[src/rtl/rv32i_types.sv]
// Shared types for the memory arbiter: FSM state encoding, CPU word type
// and the physical-memory data width.
// Latency: n/a (types only). Backpressure: n/a.
package rv32i_types;

  localparam int PMEM_WIDTH = 64;

  typedef logic [31:0] rv32i_word;

  typedef enum logic [2:0] {
    IDLE     = 3'd0,
    I_RD     = 3'd1,
    D_RD     = 3'd2,
    D_RMW_RD = 3'd3,
    D_RMW_WR = 3'd4,
    RESP     = 3'd5
  } arb_state_t;

endpackage

[src/rtl/mbe_merge.sv]
// Byte-enable merge: overlays the enabled bytes of a 32-bit word onto one half of a doubleword.
// Latency: purely combinational, zero cycles.
// Backpressure: none; output follows inputs.
// Ports: dword (original doubleword), word (new data), mbe (byte enables),
//        half (0 = low 32 bits, 1 = high 32 bits), merged (result).
module mbe_merge
  import rv32i_types::*;
(
  input  logic [PMEM_WIDTH-1:0] dword,
  input  rv32i_word             word,
  input  logic [3:0]            mbe,
  input  logic                  half,
  output logic [PMEM_WIDTH-1:0] merged
);

  always_comb begin
    merged = dword;
    for (int i = 0; i < 4; i++) begin
      if (mbe[i]) begin
        if (half) merged[32 + 8*i +: 8] = word[8*i +: 8];
        else      merged[8*i +: 8]      = word[8*i +: 8];
      end
    end
  end

endmodule

[src/rtl/mem_arbiter.sv]
// Arbitrates a CPU instruction port and data port onto one 64-bit physical memory port.
// Latency: read = grant cycle + pmem latency + resp cycle; write = read-modify-write (two pmem transactions).
// Backpressure: CPU holds request until its resp pulse; pmem request held until pmem_resp.
// Ports: clk/rst (sync, active-high); instr_* (CPU fetch); data_* (CPU load/store with
//        byte enables); pmem_* (physical memory, doubleword addressed).
// Build option: MEM_ARBITER_RR_EN selects round-robin between contending ports
//        (data first after reset); otherwise data always wins.
module mem_arbiter
  import rv32i_types::*;
(
  input  logic                  clk,
  input  logic                  rst,
  // instruction port
  input  logic                  instr_read,
  input  logic [31:0]           instr_mem_address,
  output logic                  instr_mem_resp,
  output logic [31:0]           instr_mem_rdata,
  // data port
  input  logic                  data_read,
  input  logic                  data_write,
  input  logic [3:0]            data_mbe,
  input  logic [31:0]           data_mem_address,
  input  logic [31:0]           data_mem_wdata,
  output logic                  data_mem_resp,
  output logic [31:0]           data_mem_rdata,
  // physical memory
  output logic                  pmem_read,
  output logic                  pmem_write,
  output logic [31:0]           pmem_address,
  output logic [PMEM_WIDTH-1:0] pmem_wdata,
  input  logic [PMEM_WIDTH-1:0] pmem_rdata,
  input  logic                  pmem_resp
);

  arb_state_t            state, state_nxt;
  logic [31:2]           addr_q;
  rv32i_word             wdata_q;
  logic [3:0]            mbe_q;
  logic                  is_data_q;
  logic [PMEM_WIDTH-1:0] dword_q;
  rv32i_word             instr_rdata_q;
  rv32i_word             data_rdata_q;

  logic                  d_req, i_req, pick_data, grant;
  rv32i_word             sel_word;
  logic [PMEM_WIDTH-1:0] merged;

  assign d_req = data_read | data_write;
  assign i_req = instr_read;

`ifdef MEM_ARBITER_RR_EN
  // Set after data wins a contended grant, so instruction wins the next one.
  logic rr_instr_turn_q;
  assign pick_data = d_req & (~i_req | ~rr_instr_turn_q);
`else
  assign pick_data = d_req;
`endif

  assign grant    = (state == IDLE) & (d_req | i_req);
  assign sel_word = addr_q[2] ? pmem_rdata[63:32] : pmem_rdata[31:0];

  mbe_merge u_mbe_merge (
    .dword  (pmem_rdata),
    .word   (wdata_q),
    .mbe    (mbe_q),
    .half   (addr_q[2]),
    .merged (merged)
  );

  // State register
  always_ff @(posedge clk) begin
    if (rst) state <= IDLE;
    else     state <= state_nxt;
  end

  // Next-state logic
  always_comb begin
    state_nxt = state;
    unique case (state)
      IDLE: begin
        if (pick_data) begin
          // Write wins over a simultaneous read; an all-zero mask needs no pmem traffic.
          if (data_write) state_nxt = (data_mbe == 4'h0) ? RESP : D_RMW_RD;
          else            state_nxt = D_RD;
        end else if (i_req) begin
          state_nxt = I_RD;
        end
      end
      I_RD, D_RD: if (pmem_resp) state_nxt = RESP;
      D_RMW_RD:   if (pmem_resp) state_nxt = D_RMW_WR;
      D_RMW_WR:   if (pmem_resp) state_nxt = RESP;
      RESP:       state_nxt = IDLE;
      default:    state_nxt = IDLE;
    endcase
  end

  // Output logic
  always_comb begin
    pmem_read      = 1'b0;
    pmem_write     = 1'b0;
    pmem_address   = 32'h0;
    pmem_wdata     = '0;
    instr_mem_resp = 1'b0;
    data_mem_resp  = 1'b0;
    unique case (state)
      I_RD, D_RD, D_RMW_RD: begin
        pmem_read    = 1'b1;
        pmem_address = {addr_q[31:3], 3'b000};
      end
      D_RMW_WR: begin
        pmem_write   = 1'b1;
        pmem_address = {addr_q[31:3], 3'b000};
        pmem_wdata   = dword_q;
      end
      RESP: begin
        instr_mem_resp = ~is_data_q;
        data_mem_resp  = is_data_q;
      end
      default: ;
    endcase
  end

  // Request capture and response data
  always_ff @(posedge clk) begin
    if (rst) begin
      addr_q        <= '0;
      wdata_q       <= '0;
      mbe_q         <= '0;
      is_data_q     <= 1'b0;
      dword_q       <= '0;
      instr_rdata_q <= '0;
      data_rdata_q  <= '0;
    end else begin
      if (grant) begin
        addr_q    <= pick_data ? data_mem_address[31:2] : instr_mem_address[31:2];
        wdata_q   <= data_mem_wdata;
        mbe_q     <= data_mbe;
        is_data_q <= pick_data;
      end
      if (pmem_resp) begin
        if (state == I_RD)     instr_rdata_q <= sel_word;
        if (state == D_RD)     data_rdata_q  <= sel_word;
        if (state == D_RMW_RD) dword_q       <= merged;
      end
    end
  end

`ifdef MEM_ARBITER_RR_EN
  always_ff @(posedge clk) begin
    if (rst)                     rr_instr_turn_q <= 1'b0;
    else if (grant & d_req & i_req) rr_instr_turn_q <= pick_data;
  end
`endif

  assign instr_mem_rdata = instr_rdata_q;
  assign data_mem_rdata  = data_rdata_q;

endmodule

[config.mk]
export PLATFORM = asap7
export DESIGN_NAME = mem_arbiter
export DESIGN_NICKNAME = d
export VERILOG_FILES = /design/src/rtl/rv32i_types.sv /design/src/rtl/mbe_merge.sv /design/src/rtl/mem_arbiter.sv
export SDC_FILE = /design/constraint.sdc
export NUM_CORES = 1
export LEC_CHECK = 0
export BUFFER_PORTS_ARGS = -buffer_cell BUFx2_ASAP7_75t_R
export CAP_MARGIN = 15
export CELL_PAD_IN_SITES_DETAIL_PLACEMENT = 1
export CELL_PAD_IN_SITES_GLOBAL_PLACEMENT = 2
export CORE_ASPECT_RATIO = 0.9
export CORE_UTILIZATION = 33
export CORNER = TC
export DETAILED_ROUTE_END_ITERATION = 16
export GPL_TIMING_DRIVEN = 0
export PLACE_DENSITY = 0.91
export RECOVER_POWER = 100
export SLEW_MARGIN = 40
export SYNTH_ARGS = -nofsm -noshare
export SYNTH_HDL_FRONTEND = slang
export SYNTH_SLANG_ARGS = --single-unit
export TNS_END_PERCENT = 50
[constraint.sdc]
# times in ps, capacitances in fF
create_clock -name clk -period 303 [get_ports clk]
set_input_delay 30.3 -clock clk [delete_from_list [all_inputs] [get_ports clk]]
set_output_delay 30.3 -clock clk [all_outputs]
set_load 1 [all_outputs]
==> run summary, run 1 <==
The run finished, with violations left. The checks that failed: negative setup slack. The clock-pin slew of the registers on the worst-case setup and hold paths is 16 ps. Compared with the post-synthesis result, the final layout area differs by 37.1%. Measured along the x axis, the die boundary spans 24.0 µm.

The number of flip-flops and latches in the synthesized netlist came out at 198. The worst clock skew on the final layout came out at 7.06 ps. After layout, the worst setup slack is -26.9 ps. 0 antenna diodes ended up in the layout.

Data on the critical path is required at its endpoint by around 270 ps. Dividing total power by cell area gives a power density of ~19000 nW/µm². Dividing the detail-routed via count by the number of cells gives roughly 7. The last weighted congestion value of the routability-driven placer is 0.581.

For the finished layout, the period the worst path requires is 330 ps. The top achievable clock speed came out at approximately 3000 MHz. The total via count after detailed routing came out at 12400. The number of global-route vias before repair is 12500. The worst-path maximum fanout is 5. The starting density of the core is 0.333. The startpoint identified for the worst register-to-register timing path is state[2]. The total routing usage reported by global routing came out at 0.109. The leakage power of the design came out at 182 nW.

Ranked by total cell area, the synthesized netlist is headed by DFFHQNx1_ASAP7_75t_R (40%), OA211x2_ASAP7_75t_R (16%), NAND2x1_ASAP7_75t_R (10%). The total count of hold-check failures in the final report is 0. The number of pins with negative max-slew slack in the final report came to 0. The total number of H-tree levels came out at 4. The internal power of the cells totals 2.39 mW. After the flow finishes, the layout carries non-filler instances totaling about 1800. The die covers around 520 µm².

The later pin in the worst-skew pair is clocked with a latency of between 80 and 90 ps. The number of placement rows came out at 73. The placed instance count is 1561. The maximum vdd ir drop came out at 7.49 mV. The transition time of the tightest slew-check pin came out at ~90 ps.

Once detailed placement completed, the half-perimeter wirelength came to 3.62 mm. At the end of the flow, the number of nets in the layout was approximately 1800. The mean cell area of the mapped netlist came out at 0.132 µm². TritonCTS built the clock tree. The max-cap violation count is 0. The switching portion of total power is 0.349. Clock tree synthesis inserted a total of 17 buffers. STA classifies the critical path startpoint as a flop. The worst relative slew slack came out at 0.714. After synthesis the cells add up to between 100 and 150 µm². The total I/O pin count came out at 334. The share of Yosys cell area claimed by the top area cell type is 0.402. The standard cell core area is 432 µm². The DRC marker count from the first detailed-route iteration came out at around 210. The startpoint identified for the worst hold timing path is data_mem_address[30]. In the finished design, the share of the clock period the worst path needs comes to 1.09. Of the total power, combinational logic draws 0.406. The kind of end point of the critical path is an output pin. The register-to-register setup slack is -8 ps. Setup repair after global routing could not meet its margin everywhere. The sum of negative setup slack is -2197 ps. Hold is met by 2.85 ps. The synthesized design spends more area on one cell type than any other, namely DFFHQNx1_ASAP7_75t_R. The count of antenna-violating nets left after detailed routing is 0. The first TritonRoute pass finished after 4 iterations. The aggregate routed wire length came out at around 4.7 mm. The net switching component of the power came out at 1.28 mW. Of the total power, the clock network draws 0.246. The worst setup path is of the reg2out kind.

For this run, the number of Yosys warnings is 1. The DRC violation count after routing is 0. Setup violations remaining at the end of the flow were counted as 143.

The floorplan die height is 21.8 µm. The fraction of power consumed by sequential logic is 0.348. In this run the worst hold path is classified as in2reg. The critical path arrival is between 200 and 300 ps. The total grt overflow is 0.

Dividing the detail-routed wire length by the instance count gives 2.68 µm. Once layout is complete, the utilization of the core stands at 0.456. CTS placed an instance of BUFx8_ASAP7_75t_R at the clock tree root. The clock net sink count came out at 198. The largest net degree at the start of global routing came out at 19. The beginning of the critical path is state[0].

The sequential cell area fraction in the yosys report came out at 0.402. The number of different library cells used by synthesis comes to 25. The number of cells produced by synthesis is 1087. The ratio of cells with drive above 1 in the final layout is 0.574. The number of input and output port buffers inserted is 326. The global-route wire length before repair came out at 7.09 mm. Counting along the longest clock path gives a buffer depth of 2.
[registers in the layout (all words and copies together), names as in the netlist]
| signal | cells |
|---|---|
| state | 3 |
| addr_q | 30 |
| wdata_q | 32 |
| dword_q | 64 |
| data_mem_rdata | 32 |
| is_data_q | 1 |
| mbe_q | 4 |
| instr_mem_rdata | 32 |
[power by group through the flow]
stage                     sequential (mW)  clock, mW  combinational, mW
final                                1.27      0.902               1.49
after global routing                 1.29      0.935               1.57
after CTS                            1.27      0.908               1.44
after detailed placement             1.30          0               1.30
after global placement               1.29          0               1.29
after floorplan                      1.27          0              0.986
[critical path, stage by stage, from the launching register on]
cell	delay (ps)
DFFHQNx1_ASAP7_75t_R	50
BUFx3_ASAP7_75t_R	25
AND2x4_ASAP7_75t_R	21
NAND2x2_ASAP7_75t_R	15
INVx2_ASAP7_75t_R	13
NOR2x2_ASAP7_75t_R	14
BUFx6f_ASAP7_75t_R	24
BUFx12f_ASAP7_75t_R	21
NOR2x1_ASAP7_75t_R	10
BUFx3_ASAP7_75t_R	21
[worst paths after layout]
kind                      endpoint  depth (start not counted)
setup reg to reg        addr_q[30]                          7
setup / recovery  pmem_address[21]                          9
hold / removal          addr_q[30]                          3
hold reg to reg        dword_q[47]                          1
[placed cells by master (no fill, tap or decap), types with 6 or more instances in the layout]
master                instances
BUFx2_ASAP7_75t_R           537
DFFHQNx1_ASAP7_75t_R        197
OA211x2_ASAP7_75t_R         195
NAND2x1_ASAP7_75t_R         165
NOR2x1_ASAP7_75t_R           81
INVx1_ASAP7_75t_R            71
AND2x2_ASAP7_75t_R           64
AOI211x1_ASAP7_75t_R         64
AO21x1_ASAP7_75t_R           64
BUFx3_ASAP7_75t_R            55
OAI21x1_ASAP7_75t_R          33
BUFx16f_ASAP7_75t_R          16
NOR2x2_ASAP7_75t_R           15
OR2x2_ASAP7_75t_R             9
BUFx6f_ASAP7_75t_R            8
BUFx12f_ASAP7_75t_R           6
[layout make-up]
cell class	count	area, µm²
Tie cell	3	0.131
Clock buffer	24	7.45
Tap cell	146	4.26
Fill cell	2845	235
Multi-Input combinational cell	708	75.5
Inverter	74	3.28
Timing Repair Buffer	502	37.6
Buffer	106	9.36
Sequential cell	198	57.8
Clock inverter	8	1.84
[cell usage after synthesis, drive strengths merged]
cell type / number
TIELO: 1
OR2: 9
AND4: 2
OR4: 5
BUF: 106
OR5: 1
AO21: 64
OAI21: 33
DFFHQN: 198
AND3: 3
AOI211: 64
AO33: 1
NAND2: 166
MAJ: 2
AND2: 65
AOI21: 1
INV: 74
NOR2: 96
OA211: 195
OR3: 1
[per-stage QoR]
stage          instance area [µm²]  setup WS (ps)  total power [mW]
2_1_floorplan                  144           42.8              2.26
3_3_place_gp                   172          -17.7              2.59
3_5_place_dp                   172          -22.2              2.60
4_1_cts                        196          -30.0              3.62
5_1_grt                        197          -40.1              3.79
6_report                       197          -26.9              3.66
[routing by layer]
layer / GRT usage / wire [µm] / vias up
M7: 0 / 0 / -
M6: 0 / 0 / 0
M5: 0.0236 / 151 / 0
M4: 0.0468 / 498 / 179
M3: 0.217 / 2220 / 783
M2: 0.242 / 1880 / 6688
M1: - / - / 4777
[timing repair]
| action | 4_1_cts | 5_1_grt |
|---|---|---|
| setup endpoints to repair | 93 | 152 |
| cloned | 1 | 1 |
| pin swaps | 3 | 1 |
| endpoints found under the hold margin | 130 | 0 |
| hold buffers | 163 | 0 |
| resized for setup | 53 | 40 |
| setup buffers | 9 | 2 |
[logic make-up (layout without fill, tap and decap cells)]
family | after synthesis | in the layout | share of synthesized area
compound gates | 358 | 358 | 0.304
simple gates | 348 | 348 | 0.213
flops | 198 | 198 | 0.402
buf+inv | 180 | 714 | 0.0796
fa+ha+maj | 2 | 2 | 0.00183
other cells | 1 | 3 | 0.000304
Note: power is estimated with default switching activity, not from simulation.
==> run 2, diff against run 1 <==
--- a/config.mk
+++ b/config.mk
@@ -6,7 +6,7 @@
 export NUM_CORES = 1
 export LEC_CHECK = 0
 export BUFFER_PORTS_ARGS = -buffer_cell BUFx2_ASAP7_75t_R
-export CAP_MARGIN = 15
+export CAP_MARGIN = 0
 export CELL_PAD_IN_SITES_DETAIL_PLACEMENT = 1
 export CELL_PAD_IN_SITES_GLOBAL_PLACEMENT = 2
 export CORE_ASPECT_RATIO = 0.9
@@ -16,7 +16,7 @@
 export GPL_TIMING_DRIVEN = 0
 export PLACE_DENSITY = 0.91
 export RECOVER_POWER = 100
-export SLEW_MARGIN = 40
+export REMOVE_ABC_BUFFERS = 1
 export SYNTH_ARGS = -nofsm -noshare
 export SYNTH_HDL_FRONTEND = slang
 export SYNTH_SLANG_ARGS = --single-unit
==> run 2 against run 1 <==
Effect of this change:
- the flow still finishes with violations (negative setup slack)
- clock skew decreased by 0.31 ps
- core utilization increased by 0.73 points
- sequential power increased by 3%
- setup slack got worse by 6.8 ps
- non-clock buffer count decreased by 48
- cell area increased by 1.6%
- wire length decreased by 2.6%
- critical endpoint is now pmem_wdata[48]
- highest routed layer is now M6
==> run summary, run 2 (synthesized netlist as in run 1, its figures left out) <==
Most frequent cells in the layout: BUFx2_ASAP7_75t_R (438), OA211x2_ASAP7_75t_R (195), DFFHQNx1_ASAP7_75t_R (194) (was BUFx2_ASAP7_75t_R (537), DFFHQNx1_ASAP7_75t_R (197), OA211x2_ASAP7_75t_R (195)). The areal power density over the cells is 18200 nW/µm² (was 18600 nW/µm²). The mean number of vias per cell came out at 7.19 (was 7.02). Unrepaired setup endpoints after global routing: true (unchanged).

The DRC violation count after routing came out at 0 (unchanged). The least setup slack across all paths after layout is -33.7 ps (was -26.9 ps). The TritonCTS clock tree is built (unchanged).

The wire length per cell was 2.69 µm (was 2.68 µm). The iteration count of the initial detailed-routing pass is 4 (unchanged). The floorplan die height is 21.8 µm (unchanged).

The sum of negative setup slack is -4387 ps (was -2197 ps). The transition time of the tightest slew-check pin is 192 ps (was 91.4 ps). The antenna diode instance count is 0 (unchanged). The top achievable clock speed is 2970 MHz (was 3030 MHz). The net total in the final layout came out at 1732 (was 1780). The standard cell core area came out at 432 µm² (unchanged).

The largest net degree at the start of global routing came out at 64 (was 19). The aggregate routed wire length came to 4.62 mm (was 4.75 mm). The ratio of final minimum period to clock period came to 1.11 (was 1.09). The count of antenna-violating nets left after detailed routing came out at 0 (unchanged). The most frequent standard cell in the layout excluding fill and tap cells is BUFx2_ASAP7_75t_R (unchanged). The number of global-route vias before repair came to 12300 (was 12500). The total number of H-tree levels is 4 (unchanged). The data required time at the worst endpoint was 273 ps (about the same). The maximum vdd ir drop is 6.67 mV (was 7.49 mV). Violated checks: negative setup slack (unchanged). The clock share of power is 0.233 (was 0.246). The total chip power is 3.64 mW (was 3.66 mW).

The final standard cell count with taps included and fillers excluded was 1719 (was 1769). The max-cap violation count is 0 (unchanged). The kind of end point of the critical path is an output pin (unchanged). Status: finished, violations left (unchanged). The type of origin of the critical path is a flop (unchanged).

The worst clock skew on the final layout is 6.75 ps (was 7.06 ps). The critical path class is reg2out (unchanged). The endpoint of the most critical register-to-register path is wdata_q[22] (was addr_q[30]). The final-layout fill cell count came out at 2752 (was 2845).

The number of input and output port buffers inserted came to 326 (unchanged). The horizontal extent of the die is 24.0 µm (unchanged). The register-to-register setup slack is -30 ps (was -8 ps).

The clock-pin slew of the registers on the worst-case setup and hold paths came out at 14 ps (was 16 ps). The total routing usage reported by global routing came to 0.108 (was 0.109). The maximum number of buffers from clock root to sink came out at 2 (unchanged). The leakage power of the design came to 196 nW (was 182 nW). The number of placement rows is 73 (unchanged).

The starting density of the core was 0.333 (unchanged). The total via count after detailed routing is 12400 (about the same). The switching portion of total power came out at 0.339 (was 0.349).

The clock latency reported for the late side of the worst-skew pair is 82 ps (about the same). The net switching component of the power is 1.24 mW (was 1.28 mW). The critical path arrival came out at 306 ps (was 300 ps).

The number of pins with negative max-slew slack in the final report was 0 (unchanged). The clock root buffer master was BUFx8_ASAP7_75t_R (unchanged). The ratio of cells with drive above 1 in the final layout is 0.587 (was 0.574).

The growth of design area from synthesis to finish came to 39.3% (was 37.1%). The start of the worst register-to-register path was state[0] (was state[2]). The worst reg2reg path depth is 9 (was 7). The beginning of the critical path is state[1] (was state[0]). The fraction of power consumed by sequential logic is 0.361 (was 0.348). The global-route wire length before repair is 7.06 mm (was 7.09 mm). The HPWL after detailed placement came out at 3.12 mm (was 3.62 mm).

The worst setup path endpoint is pmem_wdata[48] (was pmem_address[21]). The worst relative slew slack is 0.400 (was 0.714). The total I/O pin count was 334 (unchanged). The final setup violation count was 211 (was 143). The internal cell power came to 2.40 mW (was 2.39 mW).

The die footprint is 523 µm² (unchanged). The total grt overflow was 0 (unchanged). The register ranked first by flip-flop count is dword_q (unchanged). The number of buffers created by CTS came out at 17 (unchanged). The worst-path maximum fanout is 8 (was 5). The total count of hold-check failures in the final report came out at 0 (unchanged). The flip-flop count of the largest register after layout came out at 64 (unchanged).

The combinational group share of total power is 0.406 (about the same). The path type of the worst min-delay path is in2reg (unchanged). The placed instance count came out at 1495 (was 1561). The clock net sink count came out at 198 (unchanged).

The clock period minus final worst setup slack is 337 ps (was 330 ps). The DRC marker count from the first detailed-route iteration is 184 (was 212). The last weighted congestion value of the routability-driven placer came out at 0.577 (was 0.581).
==> run 2: changes by cell type in the layout (fill, tap and decap cells not counted), sizes merged <==
cell and change:
BUF -44, CKINVDC -4, INV -2
==> run 2: stage by stage <==
step	utilization	cell area (µm²)	hold slack, ps	setup WS [ps]
after global routing	0.464	200	0.425	-47.1
final	0.464	200	4.44	-33.7
after CTS	0.465	201	2.14	-35.1
after detailed placement	0.399	173	59.9	-75.0
after global placement	0.379	164	60.1	-563
after floorplan	-	136	25.0	-354
==> run 2: how the worst min path moves through the flow <==
stage                            from           to  slack, ps  cells past startpoint
final                     data_mbe[2]     mbe_q[2]          4                      3
after global placement    dword_q[51]  dword_q[51]         60                      1
after CTS                         rst  dword_q[17]          2                      3
after floorplan                   rst    is_data_q         25                      1
after global routing      data_mbe[2]     mbe_q[2]        0.4                      3
after detailed placement  dword_q[56]  dword_q[56]         60                      1
==> run 2: metal layers <==
metal  global-route usage  wire length (µm)  part of all wire
M2                  0.236              1790              0.39
M3                  0.206              2110              0.46
M4                 0.0591               585              0.13
M5                 0.0276               136             0.029
M6                      0                 2           0.00043
M7                      0                 0                 0
==> run 2: critical path, cell delays in order (launching register included) <==
cell	delay [ps]
DFFHQNx2_ASAP7_75t_R	68
AND2x4_ASAP7_75t_R	27
NAND2x2_ASAP7_75t_R	15
BUFx6f_ASAP7_75t_R	23
BUFx16f_ASAP7_75t_R	23
BUFx12f_ASAP7_75t_R	24
NOR2x1_ASAP7_75t_R	13
BUFx3_ASAP7_75t_R	20
==> run 2: cell type report <==
class | count | area [µm²] | area share
Clock buffer | 28 | 7.60 | 0.0379
Clock inverter | 2 | 0.204 | 0.00102
Inverter | 74 | 3.34 | 0.0167
Multi-Input combinational cell | 708 | 77.9 | 0.389
Sequential cell | 198 | 57.8 | 0.289
Tap cell | 146 | 4.26 | 0.0213
Tie cell | 3 | 0.131 | 0.000655
Timing Repair Buffer | 560 | 49.0 | 0.245
==> run 2: repair_timing <==
item	in CTS	in global routing
setup buffers	22	0
cloned	6	0
hold endpoints to repair	163	0
hold buffers	167	0
setup endpoints to repair	216	161
pin swaps	13	7
resized for setup	150	20
==> run 2: power groups by stage <==
stage                     logic [mW]  registers (mW)  clock network (mW)
after floorplan                0.955            1.30                   0
after global placement          1.06            1.23                   0
after detailed placement        1.31            1.33                   0
after CTS                       1.51            1.31               0.859
after global routing            1.55            1.33               0.882
final                           1.48            1.31               0.849
==> run 3, diff against run 2 <==
==> constraint.sdc (replaced) <==
# times in ps, capacitances in fF
create_clock -name clk -period 360 [get_ports clk]
set_input_delay 36 -clock clk [delete_from_list [all_inputs] [get_ports clk]]
set_output_delay 36 -clock clk [all_outputs]
set_load 1 [all_outputs]
==> run 3 against run 2 <==
Effect of this change:
- the run now ends clean
- cell count shrank 2.4%
- count of clock-buffer cells in the layout is the same
- clock skew rose by 0.37 ps
- non-clock buffer count decreased by 42
- core utilization fell by 1.9 points
- sequential cell count unchanged
- sequential share of layout area is 1.2 points higher
- clock power decreased by 16%
- critical path type is now reg2reg
- largest cell class unchanged
==> run summary, run 3 (synthesized netlist as in run 1, its figures left out) <==
Status: complete, no violations (was finished, violations left). The critical path arrival is 423 ps (was 306 ps). The flip-flop count of the largest register after layout came to 64 (unchanged). The total routing usage reported by global routing is 0.101 (was 0.108). The register ranked first by flip-flop count is dword_q (unchanged). The transition time of the tightest slew-check pin came out at 187 ps (was 192 ps). The worst-path maximum fanout is 17 (was 8).

The largest net degree at the start of global routing came out at 64 (unchanged). The number of global-route vias before repair is 11900 (was 12300). The last weighted congestion value of the routability-driven placer came out at 0.577 (unchanged). The critical path class was reg2reg (was reg2out). The count of antenna-violating nets left after detailed routing is 0 (unchanged). The HPWL after detailed placement is 3.12 mm (unchanged). Most frequent cells in the layout: BUFx2_ASAP7_75t_R (476), OA211x2_ASAP7_75t_R (195), DFFHQNx1_ASAP7_75t_R (194) (was BUFx2_ASAP7_75t_R (438), OA211x2_ASAP7_75t_R (195), DFFHQNx1_ASAP7_75t_R (194)). The aggregate routed wire length is 4.43 mm (was 4.62 mm). Unrepaired setup endpoints after global routing: true (unchanged). The combinational group share of total power is 0.387 (was 0.406). The max-cap violation count came to 0 (unchanged). The mean number of vias per cell came out at 7.24 (was 7.19). The total count of hold-check failures in the final report is 0 (unchanged). The ratio of cells with drive above 1 in the final layout was 0.547 (was 0.587). The standard cell core area came out at 432 µm² (unchanged). The worst path needs 357 ps of the cycle, external delays included.

The iteration count of the initial detailed-routing pass is 4 (unchanged). Critical-path cell list: BUFx6f, AND3x2, OAI21x1, BUFx2, BUFx10, BUFx10, BUFx10, NAND2x1, OA211x2 (was AND2x4, NAND2x2, BUFx6f, BUFx16f, BUFx12f, NOR2x1, BUFx3). The total number of H-tree levels is 4 (unchanged). The clock net sink count came out at 198 (unchanged). The most frequent standard cell in the layout excluding fill and tap cells was BUFx2_ASAP7_75t_R (unchanged). The fraction of power consumed by sequential logic came out at 0.372 (was 0.361). Dividing the final minimum period by the clock period gives 0.992. The clock latency reported for the late side of the worst-skew pair came out at 83 ps (was 82 ps). The starting density of the core came to 0.333 (unchanged). The worst clock skew on the final layout came out at 7.12 ps (was 6.75 ps). The final-layout fill cell count came out at 2733 (was 2752). The growth of design area from synthesis to finish came out at 33.6% (was 39.3%). The worst hold-check slack came out at 4.01 ps (was 4.44 ps). The final standard cell count with taps included and fillers excluded is 1677 (was 1719). By instance count, the cell type seen most on the critical path is BUFx10_ASAP7_75t_R. The multi-input gate area in the final layout came out at 75.1 µm² (was 77.9 µm²). The total via count after detailed routing came out at 12100 (was 12400).

The delay of the slowest cell on the worst path came out at 61 ps (was 68 ps). The die footprint came out at 523 µm² (unchanged). The horizontal extent of the die is 24.0 µm (unchanged). The net total in the final layout is 1690 (was 1732). Based on the critical path, the design can be clocked at up to 2800 MHz. The type of origin of the critical path is a flop (unchanged). The kind of end point of the critical path was a flop (was output pin). The number of pins with negative max-slew slack in the final report came out at 0 (unchanged). The net switching component of the power came out at 996 µW (was 1.24 mW). The internal cell power was 1.96 mW (was 2.40 mW).

The area occupied by registers came to 57.8 µm² (unchanged). The DRC marker count from the first detailed-route iteration is 189 (was 184). The final setup violation count is 0 (was 211). The leakage power of the design came to 182 nW (was 196 nW). The number of input and output port buffers inserted was 326 (unchanged). The total I/O pin count is 334 (unchanged). The global-route wire length before repair came out at 6.62 mm (was 7.06 mm). The clock-pin slew of the registers on the worst-case setup and hold paths is 14 ps (about the same). The placed instance count is 1495 (unchanged).

The sum of negative setup slack is 0 ps (was -4387 ps). The TritonCTS clock tree is built (unchanged). The switching portion of total power came out at 0.336 (was 0.339). The clock share of power is 0.241 (was 0.233). The clock root buffer master is BUFx8_ASAP7_75t_R (unchanged).

The data required time at the worst endpoint is 426 ps (was 273 ps). The DRC violation count after routing came out at 0 (unchanged). The floorplan die height was 21.8 µm (unchanged). The worst relative slew slack is 0.417 (was 0.400). The maximum vdd ir drop came to 6.75 mV (was 6.67 mV). The wire length per cell came to 2.64 µm (was 2.69 µm). The path type of the worst min-delay path is in2reg (unchanged). The antenna diode instance count was 0 (unchanged).

The utilization of the core after routing came out at 0.444 (was 0.464). The total grt overflow was 0 (unchanged). The number of buffers created by CTS is 17 (unchanged).

The areal power density over the cells came out at 15400 nW/µm² (was 18200 nW/µm²). The maximum number of buffers from clock root to sink is 2 (unchanged). The standard cell with the maximum stage delay on the critical path is DFFHQNx2_ASAP7_75t_R (unchanged).

The number of placement rows was 73 (unchanged).
[run 3: changes by cell type in the layout (fill, tap and decap cells not counted), moves of 3 or more]
cell	previous run	this run
BUFx10_ASAP7_75t_R	8	18
BUFx12f_ASAP7_75t_R	15	3
BUFx2_ASAP7_75t_R	438	476
BUFx3_ASAP7_75t_R	71	5
BUFx6f_ASAP7_75t_R	23	12
NOR2x1_ASAP7_75t_R	49	88
NOR2x2_ASAP7_75t_R	47	8
OR2x2_ASAP7_75t_R	6	9
OR2x6_ASAP7_75t_R	3	0
[run 3: final cells by class]
type | count | share of cell area
clock buffers | 28 | 0.0396
flip-flops and latches | 198 | 0.301
tie cells | 3 | 0.000683
well taps | 146 | 0.0222
multi-input cells | 708 | 0.391
clock inverters | 2 | 0.00106
repair buffers | 518 | 0.227
inverters | 74 | 0.0173
[run 3: worst paths after layout]
path | slack, ps | start | endpoint | cells after the start
worst max register to register | 3 | state[0] | wdata_q[10] | 9
worst min register to register | 60 | dword_q[52] | dword_q[52] | 1
worst max-delay path | 3 | state[0] | wdata_q[10] | 9
worst min-delay path | 4 | pmem_rdata[40] | dword_q[40] | 4
[run 3: power groups by stage]
stage	combinational (mW)	clock, mW	sequential, mW
after floorplan	0.819	0	1.10
after global placement	0.957	0	1.06
after detailed placement	1.10	0	1.12
after CTS	1.15	0.723	1.10
after global routing	1.20	0.742	1.11
final	1.15	0.713	1.10
[run 3: metal layers]
| metal | GRT usage | wire length, µm |
|---|---|---|
| M7 | 0 | 0 |
| M6 | 0 | 2 |
| M3 | 0.185 | 1960 |
| M2 | 0.227 | 1770 |
| M5 | 0.0291 | 146 |
| M4 | 0.0552 | 549 |
[run 3: timing repair]
| action | 4_1_cts | 5_1_grt |
|---|---|---|
| endpoints found under the setup margin | 101 | 82 |
| pin swaps | 1 | 2 |
| hold buffers | 128 | 13 |
| setup buffers | 6 | 2 |
| hold endpoints to repair | 110 | 13 |
| gates cloned | 0 | 3 |
| resized for setup | 6 | 15 |
[run 3: per-stage QoR]
step / setup WS, ps / area [µm²] / power [mW]
finish: 2.83 / 192 / 2.96
global route: -10.5 / 192 / 3.06
detailed placement: -23.7 / 173 / 2.22
CTS: 0.128 / 190 / 2.97
floorplan: -302 / 136 / 1.92
global placement: -511 / 164 / 2.02
[run 3: worst max-delay path: cells and delay by family, from the launching register on]
family,cells,cell delay [ps]
buffers and inverters,5,173
DFF,1,61
and+or+nand+nor,2,51
AOI/OAI and AO/OA,2,44
